### src/rtl/uart_arb_pkg.sv
// Shared types and defaults for the uart_tx byte arbiter.
package uart_arb_pkg;

  typedef enum logic [1:0] {
    IDLE  = 2'd0,
    START = 2'd1,
    DRAIN = 2'd2
  } arb_state_e;

  localparam int NUM_REQ_DEFAULT       = 4;
  localparam int START_TIMEOUT_DEFAULT = 16;
  localparam int TO_CNT_W              = 8;

  // Index width for a requester count, never narrower than one bit.
  function automatic int idx_width(input int n);
    return (n > 1) ? $clog2(n) : 1;
  endfunction

endpackage

### src/rtl/rr_arbiter.sv
// Round-robin pick: search starts one past the last advanced index; pointer resets to N-1.
// Combinational grant, pointer updates on advance_i.
module rr_arbiter
  import uart_arb_pkg::*;
#(
  parameter int N  = NUM_REQ_DEFAULT,
  parameter int IW = idx_width(N)
) (
  input  logic          clk,
  input  logic          rst_n,
  input  logic [N-1:0]  req_i,
  input  logic          advance_i,
  output logic [N-1:0]  gnt_o,
  output logic [IW-1:0] idx_o
);

  localparam logic [IW-1:0] PTR_RST = IW'(N - 1);

  logic [IW-1:0] last_q, last_d;
  logic          found;
  int            j;

  always_comb begin
    gnt_o = '0;
    idx_o = '0;
    found = 1'b0;
    j     = 0;
    for (int off = 1; off <= N; off++) begin
      j = int'(last_q) + off;
      if (j >= N) j = j - N;
      if (!found && req_i[j[IW-1:0]]) begin
        gnt_o[j[IW-1:0]] = 1'b1;
        idx_o            = j[IW-1:0];
        found            = 1'b1;
      end
    end
  end

  assign last_d = advance_i ? idx_o : last_q;

  always_ff @(posedge clk or negedge rst_n) begin
    if (!rst_n) last_q <= PTR_RST;
    else        last_q <= last_d;
  end

endmodule

### src/rtl/uart_tx_arbiter.sv
// Round-robin share of one uart_tx among NUM_REQ byte sources; tx_start one cycle after accept.
// req_ready held low while tx_busy is high or a byte is in flight; UART_ARB_START_TIMEOUT_EN adds a start timeout.
module uart_tx_arbiter
  import uart_arb_pkg::*;
#(
  parameter int NUM_REQ       = NUM_REQ_DEFAULT,
  parameter int START_TIMEOUT = START_TIMEOUT_DEFAULT
) (
  input  logic                            clk,
  input  logic                            rst_n,
  input  logic [NUM_REQ-1:0]              req_valid,
  input  logic [8*NUM_REQ-1:0]            req_data,
  output logic [NUM_REQ-1:0]              req_ready,
  output logic                            tx_start,
  output logic [7:0]                      tx_data,
  input  logic                            tx_busy,
  output logic [idx_width(NUM_REQ)-1:0]   grant_id,
  output logic                            timeout_err
);

  localparam int IW = idx_width(NUM_REQ);

  arb_state_e          state_q, state_d;
  logic [NUM_REQ-1:0]  rr_gnt;
  logic [IW-1:0]       rr_idx;
  logic                xfer;
  logic [7:0]          sel_byte;
  logic [7:0]          tx_data_q, tx_data_d;
  logic [IW-1:0]       grant_id_q, grant_id_d;
  logic                to_hit;

  // Gated by rst_n so no accept strobe can escape while reset is held.
  assign req_ready = (rst_n && (state_q == IDLE) && !tx_busy) ? rr_gnt : '0;
  assign xfer      = |(req_valid & req_ready);

  rr_arbiter #(
    .N  (NUM_REQ),
    .IW (IW)
  ) u_rr (
    .clk       (clk),
    .rst_n     (rst_n),
    .req_i     (req_valid),
    .advance_i (xfer),
    .gnt_o     (rr_gnt),
    .idx_o     (rr_idx)
  );

  always_comb begin
    sel_byte = '0;
    for (int i = 0; i < NUM_REQ; i++) begin
      if (rr_gnt[i]) sel_byte = req_data[8*i +: 8];
    end
  end

`ifdef UART_ARB_START_TIMEOUT_EN
  localparam logic [TO_CNT_W-1:0] TO_LAST = TO_CNT_W'(START_TIMEOUT - 1);

  logic [TO_CNT_W-1:0] to_cnt_q, to_cnt_d;
  logic                to_err_q;

  assign to_hit   = (state_q == START) && !tx_busy && (to_cnt_q == TO_LAST);
  assign to_cnt_d = ((state_q == START) && !tx_busy && !to_hit) ? to_cnt_q + 1'b1 : '0;

  always_ff @(posedge clk or negedge rst_n) begin
    if (!rst_n) begin
      to_cnt_q <= '0;
      to_err_q <= 1'b0;
    end else begin
      to_cnt_q <= to_cnt_d;
      to_err_q <= to_hit;
    end
  end

  assign timeout_err = to_err_q;
`else
  assign to_hit      = 1'b0;
  assign timeout_err = 1'b0;
`endif

  always_comb begin
    state_d    = state_q;
    tx_data_d  = tx_data_q;
    grant_id_d = grant_id_q;
    unique case (state_q)
      IDLE: begin
        if (xfer) begin
          state_d    = START;
          tx_data_d  = sel_byte;
          grant_id_d = rr_idx;
        end
      end
      START: begin
        if (tx_busy)     state_d = DRAIN;
        else if (to_hit) state_d = IDLE;
      end
      DRAIN: begin
        if (!tx_busy) state_d = IDLE;
      end
      default: state_d = IDLE;
    endcase
  end

  always_ff @(posedge clk or negedge rst_n) begin
    if (!rst_n) begin
      state_q    <= IDLE;
      tx_data_q  <= '0;
      grant_id_q <= '0;
    end else begin
      state_q    <= state_d;
      tx_data_q  <= tx_data_d;
      grant_id_q <= grant_id_d;
    end
  end

  // Decoded from state so reset drops it asynchronously with the state register.
  assign tx_start = (state_q == START);
  assign tx_data  = tx_data_q;
  assign grant_id = grant_id_q;

endmodule

### config.mk
export PLATFORM = ihp-sg13g2
export DESIGN_NAME = uart_tx_arbiter
export DESIGN_NICKNAME = d
export VERILOG_FILES = /design/src/rtl/uart_arb_pkg.sv /design/src/rtl/rr_arbiter.sv /design/src/rtl/uart_tx_arbiter.sv
export SDC_FILE = /design/constraint.sdc
export NUM_CORES = 1
export LEC_CHECK = 0
export ABC_AREA = 1
export BUFFER_PORTS_ARGS = -buffer_cell sg13g2_buf_2
export CORE_MARGIN = 24
export CORE_UTILIZATION = 30
export DETAILED_ROUTE_END_ITERATION = 16
export GPL_TIMING_DRIVEN = 0
export PLACE_DENSITY = 0.6
export SYNTH_ARGS = -nofsm -noshare
export SYNTH_HDL_FRONTEND = slang
export SYNTH_SLANG_ARGS = --single-unit
### constraint.sdc
create_clock -name clk -period 2.85 [get_ports clk]
set_input_delay 0.57 -clock clk [delete_from_list [all_inputs] [get_ports clk]]
set_output_delay 0.57 -clock clk [all_outputs]
set_load 0.01 [all_outputs]
# Word level (Yosys, flattened, before mapping)
# Index checks and enable logic that the tools add are counted.
[classes] add_sub_neg=8 mul=0 div_mod_pow=0 order_cmp=12 eq_ne=5 shift=0 mux=40 bitwise_logic=4 n_reduce_logical=17
[ops] cell="2-to-1 mux 8 bit" n=4
[ops] cell="2-to-1 mux 2 bit" n=11
[ops] cell="2-to-1 mux 4 bit" n=5
[ops] cell="< comparator 2 x 3 -> 1 bit (second input constant)" n=4
[ops] cell="bitwise OR 4 bit" n=3
[ops] cell="2-to-1 mux 1 bit" n=11
[ops] cell="greater-or-equal comparator 3 bit (second input constant)" n=3
[ops] cell="logical AND 1 bit" n=9
[ops] cell="binary-select mux 1 bit (select 2 bit)" n=4
[ops] cell="demux 1 bit (select 2 bit)" n=4
[ops] cell="greater-or-equal comparator 2 x 1 -> 1 bit (second input constant)" n=4
[ops] cell="subtractor 2 x 1 -> 2 bit (second input constant)" n=4
[ops] cell="adder 2 x 2 -> 3 bit (second input constant)" n=2
[ops] cell="case mux 2 bit (3 select lines)" n=1
[ops] cell="adder 2 x 3 -> 4 bit (second input constant)" n=1
[ops] cell="AND 4 bit" n=1
[ops] cell="greater-or-equal comparator 4 x 3 -> 1 bit (second input constant)" n=1
[ops] cell="zero test 1 bit" n=4
[ops] cell="inequality test 2 x 1 -> 1 bit (second input constant)" n=2
[ops] cell="OR reduction 4 bit" n=1
[ops] cell="adder 2 x 1 -> 3 bit (second input constant)" n=1
[ops] cell="AND reduction 3 bit" n=1
[ops] cell="== test 2 x 1 -> 1 bit (second input constant)" n=1
[ops] cell="== test 2 bit (second input constant)" n=1
[ops] cell="3 further kinds" n=3
[word_totals] register_bits=14 latch_bits=0 mem_bits_rw=0 romBits=0 inputBits=39 output_inout_bits=16 elab_cells=90 mem_count=0

# Logic depth before layout (Yosys ltp)
# Gate-level depths: netlist of the first run.
[logic_depth] depth_word=20 depth_mapped=16 mapped_depth_nobuf=16

# Cells and area by module
# A second synthesis of the first run with hierarchy kept.
[hier_totals] cells_unflattened=213 area_unflattened_um2=2358.3
[by_module_without_submodules] module="uart_tx_arbiter" n_inst=1 cells_each=134 area_per_inst_um2=1574.6
[by_module_without_submodules] module="rr_arbiter" n_inst=1 cells_each=79 area_per_inst_um2=783.7

# Least setup slack after synthesis of the first run
# Ideal clock, no wire load.
[synth_timing] path_kind="input to output" start="in req_valid[2]" end="out req_ready[2]" arrival_ns=1.298 setup_slack_ns=0.982 stages=11 n_path_buf=0 path_cell_list="inv_1 > nand2_1 > nand2_1 > nand2_1 > nor2b_1 > nand2_2 > nor2_2 > nand2_1 > nand2_2 > nand2_2 > inv_1"
[synth_via] elab_chain_len=13 elab_cells_between_ends=25 cone_classes="mux: 16; bitwise: 3; reduce/logical: 6"
[synth_rtl] item="start, declared" line_no="uart_tx_arbiter.sv:11" rtl="input logic [NUM_REQ-1:0] req_valid,"
[synth_rtl] item="binary-select mux 1 bit (select 2 bit)" line_no="rr_arbiter.sv:31" rtl="if (!found && req_i[j[IW-1:0]]) begin"
[synth_rtl] item="2-to-1 mux 1 bit (not written as such)" line_no="rr_arbiter.sv:31"
[synth_rtl] item="2-to-1 mux 1 bit" line_no="rr_arbiter.sv:31"
[synth_rtl] item="zero test 1 bit" line_no="rr_arbiter.sv:31"
[synth_rtl] item="logical AND 1 bit" line_no="rr_arbiter.sv:31"
[synth_rtl] item="2-to-1 mux 1 bit" line_no="rr_arbiter.sv:31"
[synth_rtl] item="zero test 1 bit" line_no="rr_arbiter.sv:31"
[synth_rtl] item="logical AND 1 bit" line_no="rr_arbiter.sv:31"
[synth_rtl] item="2-to-1 mux 1 bit" line_no="rr_arbiter.sv:31"
[synth_rtl] item="zero test 1 bit" line_no="rr_arbiter.sv:31"
[synth_rtl] item="logical AND 1 bit" line_no="rr_arbiter.sv:31"
[synth_rtl] item="2-to-1 mux 4 bit (*)" line_no="rr_arbiter.sv:31"
[synth_rtl] item="2-to-1 mux 4 bit (*)" line_no="uart_tx_arbiter.sv:33" rtl="assign req_ready = (rst_n && (state_q == IDLE) && !tx_busy) ? rr_gnt : '0;"
[synth_rtl] item="end, declared" line_no="uart_tx_arbiter.sv:13" rtl="output logic [NUM_REQ-1:0] req_ready,"
# Every way passes the cells marked *; elsewhere a longest branch is shown, timed or not. The select of a mux whose other input is x is not followed.

# Worst setup path after layout of the first run
[layout_timing] start="reg u_rr.last_q[0]" end="out req_ready[0]"
[layout_via] elab_chain_len=16 elab_cells_between_ends=61 cone_classes="add/sub: 8; order compare: 12; mux: 28; bitwise: 3; reduce/logical: 10"
[layout_rtl] item="start, declared" line_no="rr_arbiter.sv:19" rtl="logic [IW-1:0] last_q, last_d;"
[layout_rtl] item="start signal, assigned" line_no="rr_arbiter.sv:43" rtl="else last_q <= last_d;"
[layout_rtl] item="branches (longest 14 deep; another with adder 2 x 1 -> 3 bit)"
[layout_rtl] item="2-to-1 mux 4 bit (*)" line_no="rr_arbiter.sv:31"
[layout_rtl] item="2-to-1 mux 4 bit (*)" line_no="uart_tx_arbiter.sv:33"
# Mark *: on every way between the ends. The select of a mux whose other input is x is not followed.

==> impl_results.md, run 1 <==
* Setup bufs post-CTS at 0
* Seq pwr share at 34.0%
* Crit path arrival time at 1890 ps
* First-pass GRT wire length at 8220 um
* Psw at 572 uW
* Slew HR at 80.2%
* Crit. End Element: primary output
* Gpl congestion at 0.506
* CP top delay family: buffers and inverters
* Yosys reg bits at 14
* Sw Share at 42.7%
* Core area at 0.00663 mm2
* Max Cap Violations at 0
* Net count after synthesis at 214
* CTS tree: done
* Starting density of the core at 31.7%
* Vias at 1204
* Crit-path cells: buf_16 -> buf_1 -> xnor2_1 -> nor2_2 -> nor2_2 -> nand2_2 -> nand2_2 -> nand3_1 -> nand2_2 -> buf_1 -> nand2_2 -> inv_1 -> buf_2
* Crit Path Class: register to primary output
* Initial DRT Pass Iterations at 4
* GRT overflow at 0
* Fin nets at 280
* Pins over their fanout limit at 0
* CP Max Fanout at 8
* GRT Util Overall at 4.16%
* P per Cell Area at 499 mW/mm2
* Wire per inst at 22.6 um
* Share of cells above drive strength 1 at 36.4%
* # setup viols final at 0
* Root Buffer: buf_4
* Hold Crit Class: register to register
* Global route hottest layer: Metal2
* Tmin final at 2460 ps
* Post-Synthesis Cell Area at 0.00210 mm2
* Vias in the first global route at 1282
* Max IR drop VDD at 4.39 mV
* Routed vias/inst at 5.04
* P_leak at 0.252 uW
* Internal at 765 uW
* Ant. Diodes at 0
* RSZ-0062 raised after global routing: no
* CP required at 2280 ps
* Height of the die at 132 um
* Skew final at 0.800 ps
* CTS buffer count at 3
* Combinational power share at 60.3%
* Worst-margin pin slew at 497 ps
* Routed WL at 5400 um
* CTS H-tree depth at 1
* Row Count at 21
* Final Cycle Share at 86.3%
* Metal2 Use GR at 10.8%
* # IOs at 55
* Die Width at 132 um
* Synth-to-Final Area Change at 27.7%
* Initial antenna violation count at 0
* Dpl cells at 236
* DIE AREA at 0.0173 mm2
* Final HPWL from detailed placement at 4720 um
* CP bufs+invs at 5
* Critical path's slowest cell: dfrbpq_1
* Metal4 usage at 0%
* Clock Tree Buf Depth at 2
* Grt Metal3 use at 6.33%
* Max Clk Rate at 407 MHz
* Clock transition at path regs at 50 ps
* Clock Power Share at 5.7%
* Mapped Cells at 175
* I/O Buffers at 53
* Final Non-Filler Cells at 239
* Hold Fails Final Rpt at 0
* DRC viols at 0
* Critical Path Max Stage Delay at 270 ps
* CTS resizes at 0
* Seq/Total Area, Yosys at 32.7%
* Syn avg cell area at 12.0 um2
* Tap Count at 0
* Status: finished, final reports clean
* Slew Viols, Final at 0
* Yosys warning total at 1
* Startpoint types: register
* Clock sinks at 14
* Hold_buf cts at 0
* First DRT Iteration DRCs at 59
* Worst path most repeated cell: nand2_2
* Synth unique cells at 20
* Routed Antenna Nets at 0
* Worst skew pair latency at 170 ps
* Largest net degree at the start of global routing at 9
* Fin Setup TNS at 0 ps
-- final cells by class --
cell class / count / area [um2]
fill: 473 / 3950
sequential: 14 / 686
buffer: 3 / 76.2
clock buffer: 3 / 43.5
multi-input combinational: 140 / 1220
tie: 1 / 7.26
timing repair buffer: 61 / 539
inverter: 17 / 105
-- flip-flops by register name, summed over array words and instances, names as in the netlist --
name and count:
u_rr.last_q 2, state_q 2, tx_data 8, grant_id 2
-- metrics by stage --
step           instance area, um2  util (%)  setup slack (ps)  total power, uW  hold WS [ps]
2_1_floorplan                2100         -               982             1030           293
3_3_place_gp                 2580      38.9               623             1250           280
3_5_place_dp                 2640      39.8               548             1280           284
4_1_cts                      2680      40.4               380             1360           299
5_1_grt                      2680      40.4               200             1470           309
6_report                     2680      40.4               391             1340           297
-- cell usage in the layout (no fill, tap or decap) --
cell type,synthesis,final
a21oi_1,14,14
a21oi_2,1,1
a22oi_1,5,5
buf_1,1,9
buf_16,1,1
buf_2,0,53
buf_4,0,3
buf_8,1,1
dfrbpq_1,14,14
inv_1,14,14
inv_2,1,1
inv_4,2,2
nand2_1,52,52
nand2_2,19,19
nand3_1,11,11
nor2_1,10,10
nor2_2,6,6
nor2b_1,13,13
nor4_1,1,1
o21ai_1,7,7
tielo,1,1
xnor2_1,1,1
-- worst min-delay path, stage by stage (launching register included) --
cell and delay, ps:
dfrbpq_1 190, nand2_2 40, o21ai_1 40
-- synthesized netlist by cell type --
master,n,area (um2)
buf_8,1,23.6
inv_2,1,7.26
o21ai_1,7,63.5
nor4_1,1,10.9
buf_16,1,45.4
inv_1,14,76.2
a21oi_2,1,14.5
dfrbpq_1,14,686
nand3_1,11,99.8
a21oi_1,14,127
inv_4,2,21.8
nor2_1,10,72.6
nor2_2,6,65.3
nor2b_1,13,118
nand2_1,52,377
xnor2_1,1,14.5
tielo,1,7.26
nand2_2,19,207
buf_1,1,7.26
a22oi_1,5,54.2
-- logic make-up after synthesis --
logic type	synth area share, %
AO/OA/AOI/OAI	12.4
XOR/XNOR	0.692
buffers and inverters	8.64
flip-flops	32.7
other	0.346
AND/OR/NAND/NOR	45.3
-- layer usage --
layer / routed length [um] / up-vias
Metal4: 14 / 0
Metal5: 0 / -
Metal1: - / 696
Metal3: 2200 / 4
Metal2: 3190 / 504
-- path summary, 6_finish.rpt --
path                                            start                 endpoint  slack [ps]  cells past startpoint
max in group asynchronous                       rst_n   tx_data[7]$_DFFE_PN0P_        2010                      2
min in group asynchronous                       rst_n   tx_data[4]$_DFFE_PN0P_         790                      2
setup / recovery           u_rr.last_q[0]$_DFFE_PN1P_             req_ready[0]         390                     13
hold / removal                grant_id[1]$_DFFE_PN0P_  grant_id[1]$_DFFE_PN0P_         300                      2
setup reg to reg           u_rr.last_q[0]$_DFFE_PN1P_  grant_id[1]$_DFFE_PN0P_         640                     16
hold reg to reg               grant_id[1]$_DFFE_PN0P_  grant_id[1]$_DFFE_PN0P_         300                      2
-- power by group through the flow --
stage / clock [uW] / sequential (uW) / combinational (uW)
after global routing: 83.1 / 463 / 924
after global placement: 0 / 458 / 790
final: 76.7 / 455 / 806
after floorplan: 0 / 464 / 561
after CTS: 78.8 / 456 / 821
after detailed placement: 0 / 458 / 820
Power figures use the tool's default switching activity.
==> run 2: changes to the inputs <==
- BUFFER_PORTS_ARGS: -buffer_cell sg13g2_buf_2 -> -buffer_cell sg13g2_buf_4
- PLACE_DENSITY: 0.6 -> 0.59
- SYNTH_HIERARCHICAL: default -> 1
==> run 2 against run 1 <==
Total power grew 6.2%. Die area rose by 7.8%. Clock power grew 6.0%. Critical path depth is the same. Worst setup slack got worse by 88 ps. Combinational power rose by 12%. Core utilization is 3.7 points higher.
==> impl_results.md, run 2 <==
* Status: finished, final reports clean
* Worst-margin pin slew at 226 ps
* Most frequent cells in the layout: buf_4 (56), nand2_1 (49), inv_1 (38)
* Slew HR at 91.0%
* Skew final at 7.36 ps
* Hold Fails Final Rpt at 0
* Vias in the first global route at 1529
* Seq pwr share at 30.7%
* P_leak at 0.269 uW
* Ant. Diodes at 0
* Multi-input logic area at 0.00134 mm2
* RSZ-0062 raised after global routing: no
* Height of the die at 137 um
* Clock Power Share at 5.7%
* CTS tree: done
* CP required at 2280 ps
* Combinational power share at 63.6%
* Reg2Reg Depth at 19
* Clock Tree Buf Depth at 2
* Sw Share at 42.8%
* Crit path to: req_ready[1]
* # setup viols final at 0
* Fin Setup TNS at 0 ps
* Hold_ws at 306 ps
* Flip-flop and latch area at 686 um2
* Yosys reg bits at 14
* Yosys warning total at 4
* CTS resizes at 0
* Hold_buf cts at 0
* Final Cycle Share at 89.3%
* CP Max Fanout at 8
* Worst flop-to-flop path endpoint: u_rr/last_q[0]$_DFFE_PN1P_
* Max reg flops at 8
* Post-synth top area share at 29.1%
* Fin nets at 320
* GRT overflow at 0
* I/O Buffers at 53
* Die Width at 137 um
* CTS buffer count at 3
* Max Cap Violations at 0
* Fill count at 505
* Area after DPL at 0.00320 mm2
* Crit-path cells: buf_16 -> buf_1 -> o21ai_1 -> nor2_2 -> nand2_2 -> nor3_2 -> a22oi_1 -> nand2_1 -> buf_1 -> buf_1 -> nand3_1 -> inv_1 -> buf_4
* Most common cell after layout, fill and taps aside: buf_4
* DRC viols at 0
* P per Cell Area at 438 mW/mm2
* Initial DRT Pass Iterations at 4
* Critical path's slowest cell: dfrbpq_1
* Gpl congestion at 0.536
* Crit path arrival time at 1980 ps
* Worst skew pair latency at 180 ps
* Core area at 0.00734 mm2
* Vias at 1474
* # IOs at 55
* Seq/Total Area, Yosys at 29.1%
* Crit Path Class: register to primary output
* Top cells by area, synth: dfrbpq_1 (29%), nand2_1 (15%), a21oi_1 (10%), inv_1 (8.8%), a22oi_1 (5.1%)
* Pins over their fanout limit at 0
* Crit. Startpoint: u_rr/last_q[0]$_DFFE_PN1P_
* Routed Antenna Nets at 0
* Clock sinks at 14
* CP top delay family: buffers and inverters
* Synth-to-Final Area Change at 37.5%
* Crit. End Element: primary output
* Top cells by count, synth: nand2_1 (49), inv_1 (38), a21oi_1 (27)
* Share of cells above drive strength 1 at 29.0%
* Routed WL at 6420 um
* Wire per inst at 23.0 um
* Design area at 0.00324 mm2
* Setup bufs post-CTS at 0
* Hold Crit Depth at 2
* Hold Crit Class: register to register
* Syn avg cell area at 11.1 um2
* Largest net degree at the start of global routing at 9
* Net count after synthesis at 252
* Synth unique cells at 23
* Clock transition at path regs at 50 ps
* First-pass GRT wire length at 9530 um
* Worst path most repeated cell: buf_1
* Starting density of the core at 32.1%
* CTS H-tree depth at 1
* Top-count cell post-synth: nand2_1
* Startpoint types: register
* DIE AREA at 0.0187 mm2
* Slew Viols, Final at 0
* Tap Count at 0
* Top_reg_cell synth: dfrbpq_1
* Critical path depth in cells at 13
* Critical Path Max Stage Delay at 270 ps
* Routed vias/inst at 5.28
* Row Count at 22
* Psw at 608 uW
* RR Startpoint: u_rr/last_q[0]$_DFFE_PN1P_
* Max IR drop VDD at 3.29 mV
* Post-Synthesis Cell Area at 0.00236 mm2
* Tmin final at 2550 ps
* First DRT Iteration DRCs at 66
* Internal at 812 uW
* Area leader, netlist: dfrbpq_1
* Worst R2R Setup Slack at 400 ps
* Mapped Cells at 213
* GRT Util Overall at 4.56%
* Final HPWL from detailed placement at 5620 um
* Max Clk Rate at 393 MHz
* Initial antenna violation count at 0
* Root Buffer: buf_4
* CP bufs+invs at 6
==> run 2: changes by cell type after synthesis, moves of 3 or more <==
cell / delta
a21oi_1: +13
nand2_1: -3
nor2_2: +3
nand4_1: +4
inv_1: +24
a22oi_1: +6
buf_1: +3
o21ai_1: -3
nor2_1: +5
nand2_2: -12
nor2b_1: -8
==> run 2: worst reg2reg max path, stage delays in order, from the launching register on <==
cell and delay (ps):
dfrbpq_1 270, buf_16 110, buf_1 170, o21ai_1 180, nor2_2 130, nand2_2 90, nor3_2 150, nand2_1 80
nand3_1 50, buf_2 80, buf_1 160, nand3_1 140, nor2b_1 80, nor2_1 70, nand2_2 110, buf_8 100
buf_1 190, inv_1 80, nand2_1 40, nand2_1 50
==> run 2: final cells by class <==
type / instances / area share [%]
plain buffers: 7 / 3.30
clock buffers: 3 / 1.34
inverters: 40 / 6.82
multi-input cells: 151 / 41.2
flip-flops and latches: 14 / 21.1
tie cells: 1 / 0.224
repair buffers: 63 / 26.0
==> run 2: per-stage QoR <==
step	total power [uW]	setup slack, ps	cells	util, %
after CTS	1440	291	279	44.2
after global placement	1310	452	266	42.6
after global routing	1550	105	279	44.2
final	1420	304	279	44.2
after detailed placement	1350	260	276	43.6
after floorplan	1030	821	213	-
==> run 2: logic make-up after synthesis <==
group,Yosys count,synth area share [%]
AOI/OAI and AO/OA,44,18.2
other,1,0.308
and+or+nand+nor,107,38.5
DFF,14,29.1
buffers and inverters,47,13.9
==> run 2: worst min path at each step <==
stage	startpoint	to
floorplan	grant_id[0]$_DFFE_PN0P_	grant_id[0]$_DFFE_PN0P_
CTS	grant_id[0]$_DFFE_PN0P_	grant_id[0]$_DFFE_PN0P_
finish	grant_id[0]$_DFFE_PN0P_	grant_id[0]$_DFFE_PN0P_
global placement	grant_id[1]$_DFFE_PN0P_	grant_id[1]$_DFFE_PN0P_
detailed placement	grant_id[0]$_DFFE_PN0P_	grant_id[0]$_DFFE_PN0P_
global route	grant_id[0]$_DFFE_PN0P_	grant_id[0]$_DFFE_PN0P_
==> run 2: routing by layer <==
metal / vias to the layer above / track usage [%] / wire length (um)
Metal3: 12 / 8.13 / 3160
Metal1: 825 / - / -
Metal2: 637 / 10.3 / 3210
Metal4: 0 / 0 / 54
Metal5: - / 0 / 0
==> run 2: power by group through the flow <==
| stage | registers, uW | logic (uW) | clock network, uW |
|---|---|---|---|
| floorplan | 447 | 583 | 0 |
| global route | 443 | 1020 | 89.9 |
| finish | 436 | 903 | 81.3 |
| CTS | 436 | 917 | 84.2 |
| global placement | 441 | 873 | 0 |
| detailed placement | 441 | 912 | 0 |
==> run 3: changes to the inputs <==
- RECOVER_POWER: default -> 100
==> run 3 against run 2 <==
Design area shrank 2.6%. Critical path depth is the same. Via count grew 1.2%. Sequential power shrank 1%. Critical endpoint unchanged.
==> impl_results.md, run 3 (synthesis results as in run 2) <==
* Internal at 770 uW
* Clock Tree Buf Depth at 2
* CTS buffer count at 3
* Largest net degree at the start of global routing at 9
* Fin nets at 320
* Most frequent cells in the layout: nand2_1 (50), buf_4 (42), inv_1 (39)
* Vias at 1492
* Max reg flops at 8
* Hold path endpoint: grant_id[1]$_DFFE_PN0P_
* Crit. End Element: primary output
* Skew final at 6.85 ps
* CTS tree: done
* Most common cell after layout, fill and taps aside: nand2_1
* Routed vias/inst at 5.35
* Clock Power Share at 6.0%
* Clock transition at path regs at 50 ps
* CP Max Fanout at 8
* Seq pwr share at 31.4%
* Hold Fails Final Rpt at 0
* Initial DRT Pass Iterations at 4
* Metal4 usage at 0%
* Routed WL at 6430 um
* Final Cycle Share at 89.5%
* Share of cells above drive strength 1 at 22.6%
* Ant. Diodes at 0
* Crit-path cells: buf_16 -> buf_1 -> o21ai_1 -> nor2_2 -> nand2_2 -> nor3_2 -> a22oi_1 -> nand2_1 -> buf_1 -> buf_1 -> nand3_1 -> inv_1 -> buf_1
* Slew Viols, Final at 0
* DIE AREA at 0.0187 mm2
* GRT Util Overall at 4.56%
* Pins over their fanout limit at 0
* Routed Antenna Nets at 0
* Final HPWL from detailed placement at 5620 um
* Global route hottest layer: Metal2
* Height of the die at 137 um
* DRC viols at 0
* Core area at 0.00734 mm2
* Status: finished, final reports clean
* RSZ-0062 raised after global routing: no
* Post-placement setup slack at 260 ps
* I/O Buffers at 53
* RR Startpoint: u_rr/last_q[0]$_DFFE_PN1P_
* P_leak at 0.271 uW
* Metal2 Use GR at 10.3%
* Critical path's slowest cell: dfrbpq_1
* Initial antenna violation count at 0
* Vias in the first global route at 1529
* Crit Path Class: register to primary output
* Tmin final at 2550 ps
* Max Cap Violations at 0
* Clock sinks at 14
* Psw at 601 uW
* Fin Setup TNS at 0 ps
* First-pass GRT wire length at 9530 um
* GRT overflow at 0
* PnR worst setup slack at 299 ps
* Grt Metal3 use at 8.13%
* Worst R2R Setup Slack at 380 ps
* Crit path arrival time at 1980 ps
* Reg2Reg Depth at 22
* Flip-flop and latch area at 686 um2
* Worst path most repeated cell: buf_1
* First DRT Iteration DRCs at 46
* Root Buffer: buf_4
* Tap Count at 0
* CP top delay family: buffers and inverters
* Row Count at 22
* Worst skew pair latency at 180 ps
* Max Clk Rate at 392 MHz
* Startpoint types: register
* Hold Path Origin: grant_id[1]$_DFFE_PN0P_
* Setup bufs post-CTS at 0
* P per Cell Area at 434 mW/mm2
* Critical Path Max Stage Delay at 270 ps
* Max IR drop VDD at 3.24 mV
* Worst flop-to-flop path endpoint: u_rr/last_q[1]$_DFFE_PN1P_
* Hold Crit Depth at 2
* # IOs at 55
* Gpl congestion at 0.536
* Sw Share at 43.8%
* Slew HR at 90.8%
* Combinational power share at 62.6%
* Wire per inst at 23.1 um
* Fill count at 512
* CTS H-tree depth at 1
* # setup viols final at 0
* CP required at 2280 ps
* Hold_ws at 299 ps
* CTS resizes at 0
* Hold_buf cts at 0
* Hold Crit Class: register to register
* Starting density of the core at 32.1%
* Die Width at 137 um
* Worst-margin pin slew at 231 ps
* Synth-to-Final Area Change at 33.9%
* CP bufs+invs at 6
* Multi-input logic area at 0.00133 mm2
run 3: cell types whose count changed in the layout (fill, tap and decap cells not counted), sizes merged:
cell	previous run	this run
dlygate4sd2	0	4
buf	73	69
run 3: power groups by stage:
stage / logic, uW / registers, uW / clock network, uW
2_1_floorplan: 583 / 447 / 0
3_3_place_gp: 873 / 441 / 0
3_5_place_dp: 912 / 441 / 0
4_1_cts: 917 / 436 / 84.2
5_1_grt: 974 / 437 / 89.9
6_report: 858 / 431 / 81.9
run 3: how the worst max path moves through the flow:
stage | from | to | slack (ps) | cells past startpoint
6_report | u_rr/last_q[0]$_DFFE_PN1P_ | req_ready[1] | 300 | 13
5_1_grt | u_rr/last_q[0]$_DFFE_PN1P_ | u_rr/last_q[0]$_DFFE_PN1P_ | 70 | 22
4_1_cts | u_rr/last_q[0]$_DFFE_PN1P_ | req_ready[1] | 290 | 13
3_5_place_dp | req_valid[2] | u_rr/last_q[1]$_DFFE_PN1P_ | 260 | 21
3_3_place_gp | req_valid[2] | req_ready[1] | 450 | 12
2_1_floorplan | req_valid[2] | req_ready[1] | 820 | 10
run 3: per-layer routing:
metal,wire length [um],part of all wire [%]
Metal2,3230,50
Metal3,3160,49
Metal4,42,0.65
Metal5,0,0
run 3: metrics by stage:
stage	utilization, %	std cells	power [uW]	cell area (um2)
2_1_floorplan	-	213	1030	2360
3_3_place_gp	42.6	266	1310	3130
3_5_place_dp	43.6	276	1350	3200
4_1_cts	44.2	279	1440	3240
5_1_grt	43.0	279	1500	3160
6_report	43.0	279	1370	3160
run 3: tightest hold or removal path, stage by stage (launching register included):
cell and delay (ps):
dfrbpq_1 180, nand2_1 40, o21ai_1 40
run 3: cell type report:
type	count	area share [%]
Multi-Input combinational cell	151	42.0
Tie cell	1	0.230
Sequential cell	14	21.7
Inverter	40	6.95
Clock buffer	3	1.38
Timing Repair Buffer	63	24.4
Buffer	7	3.39
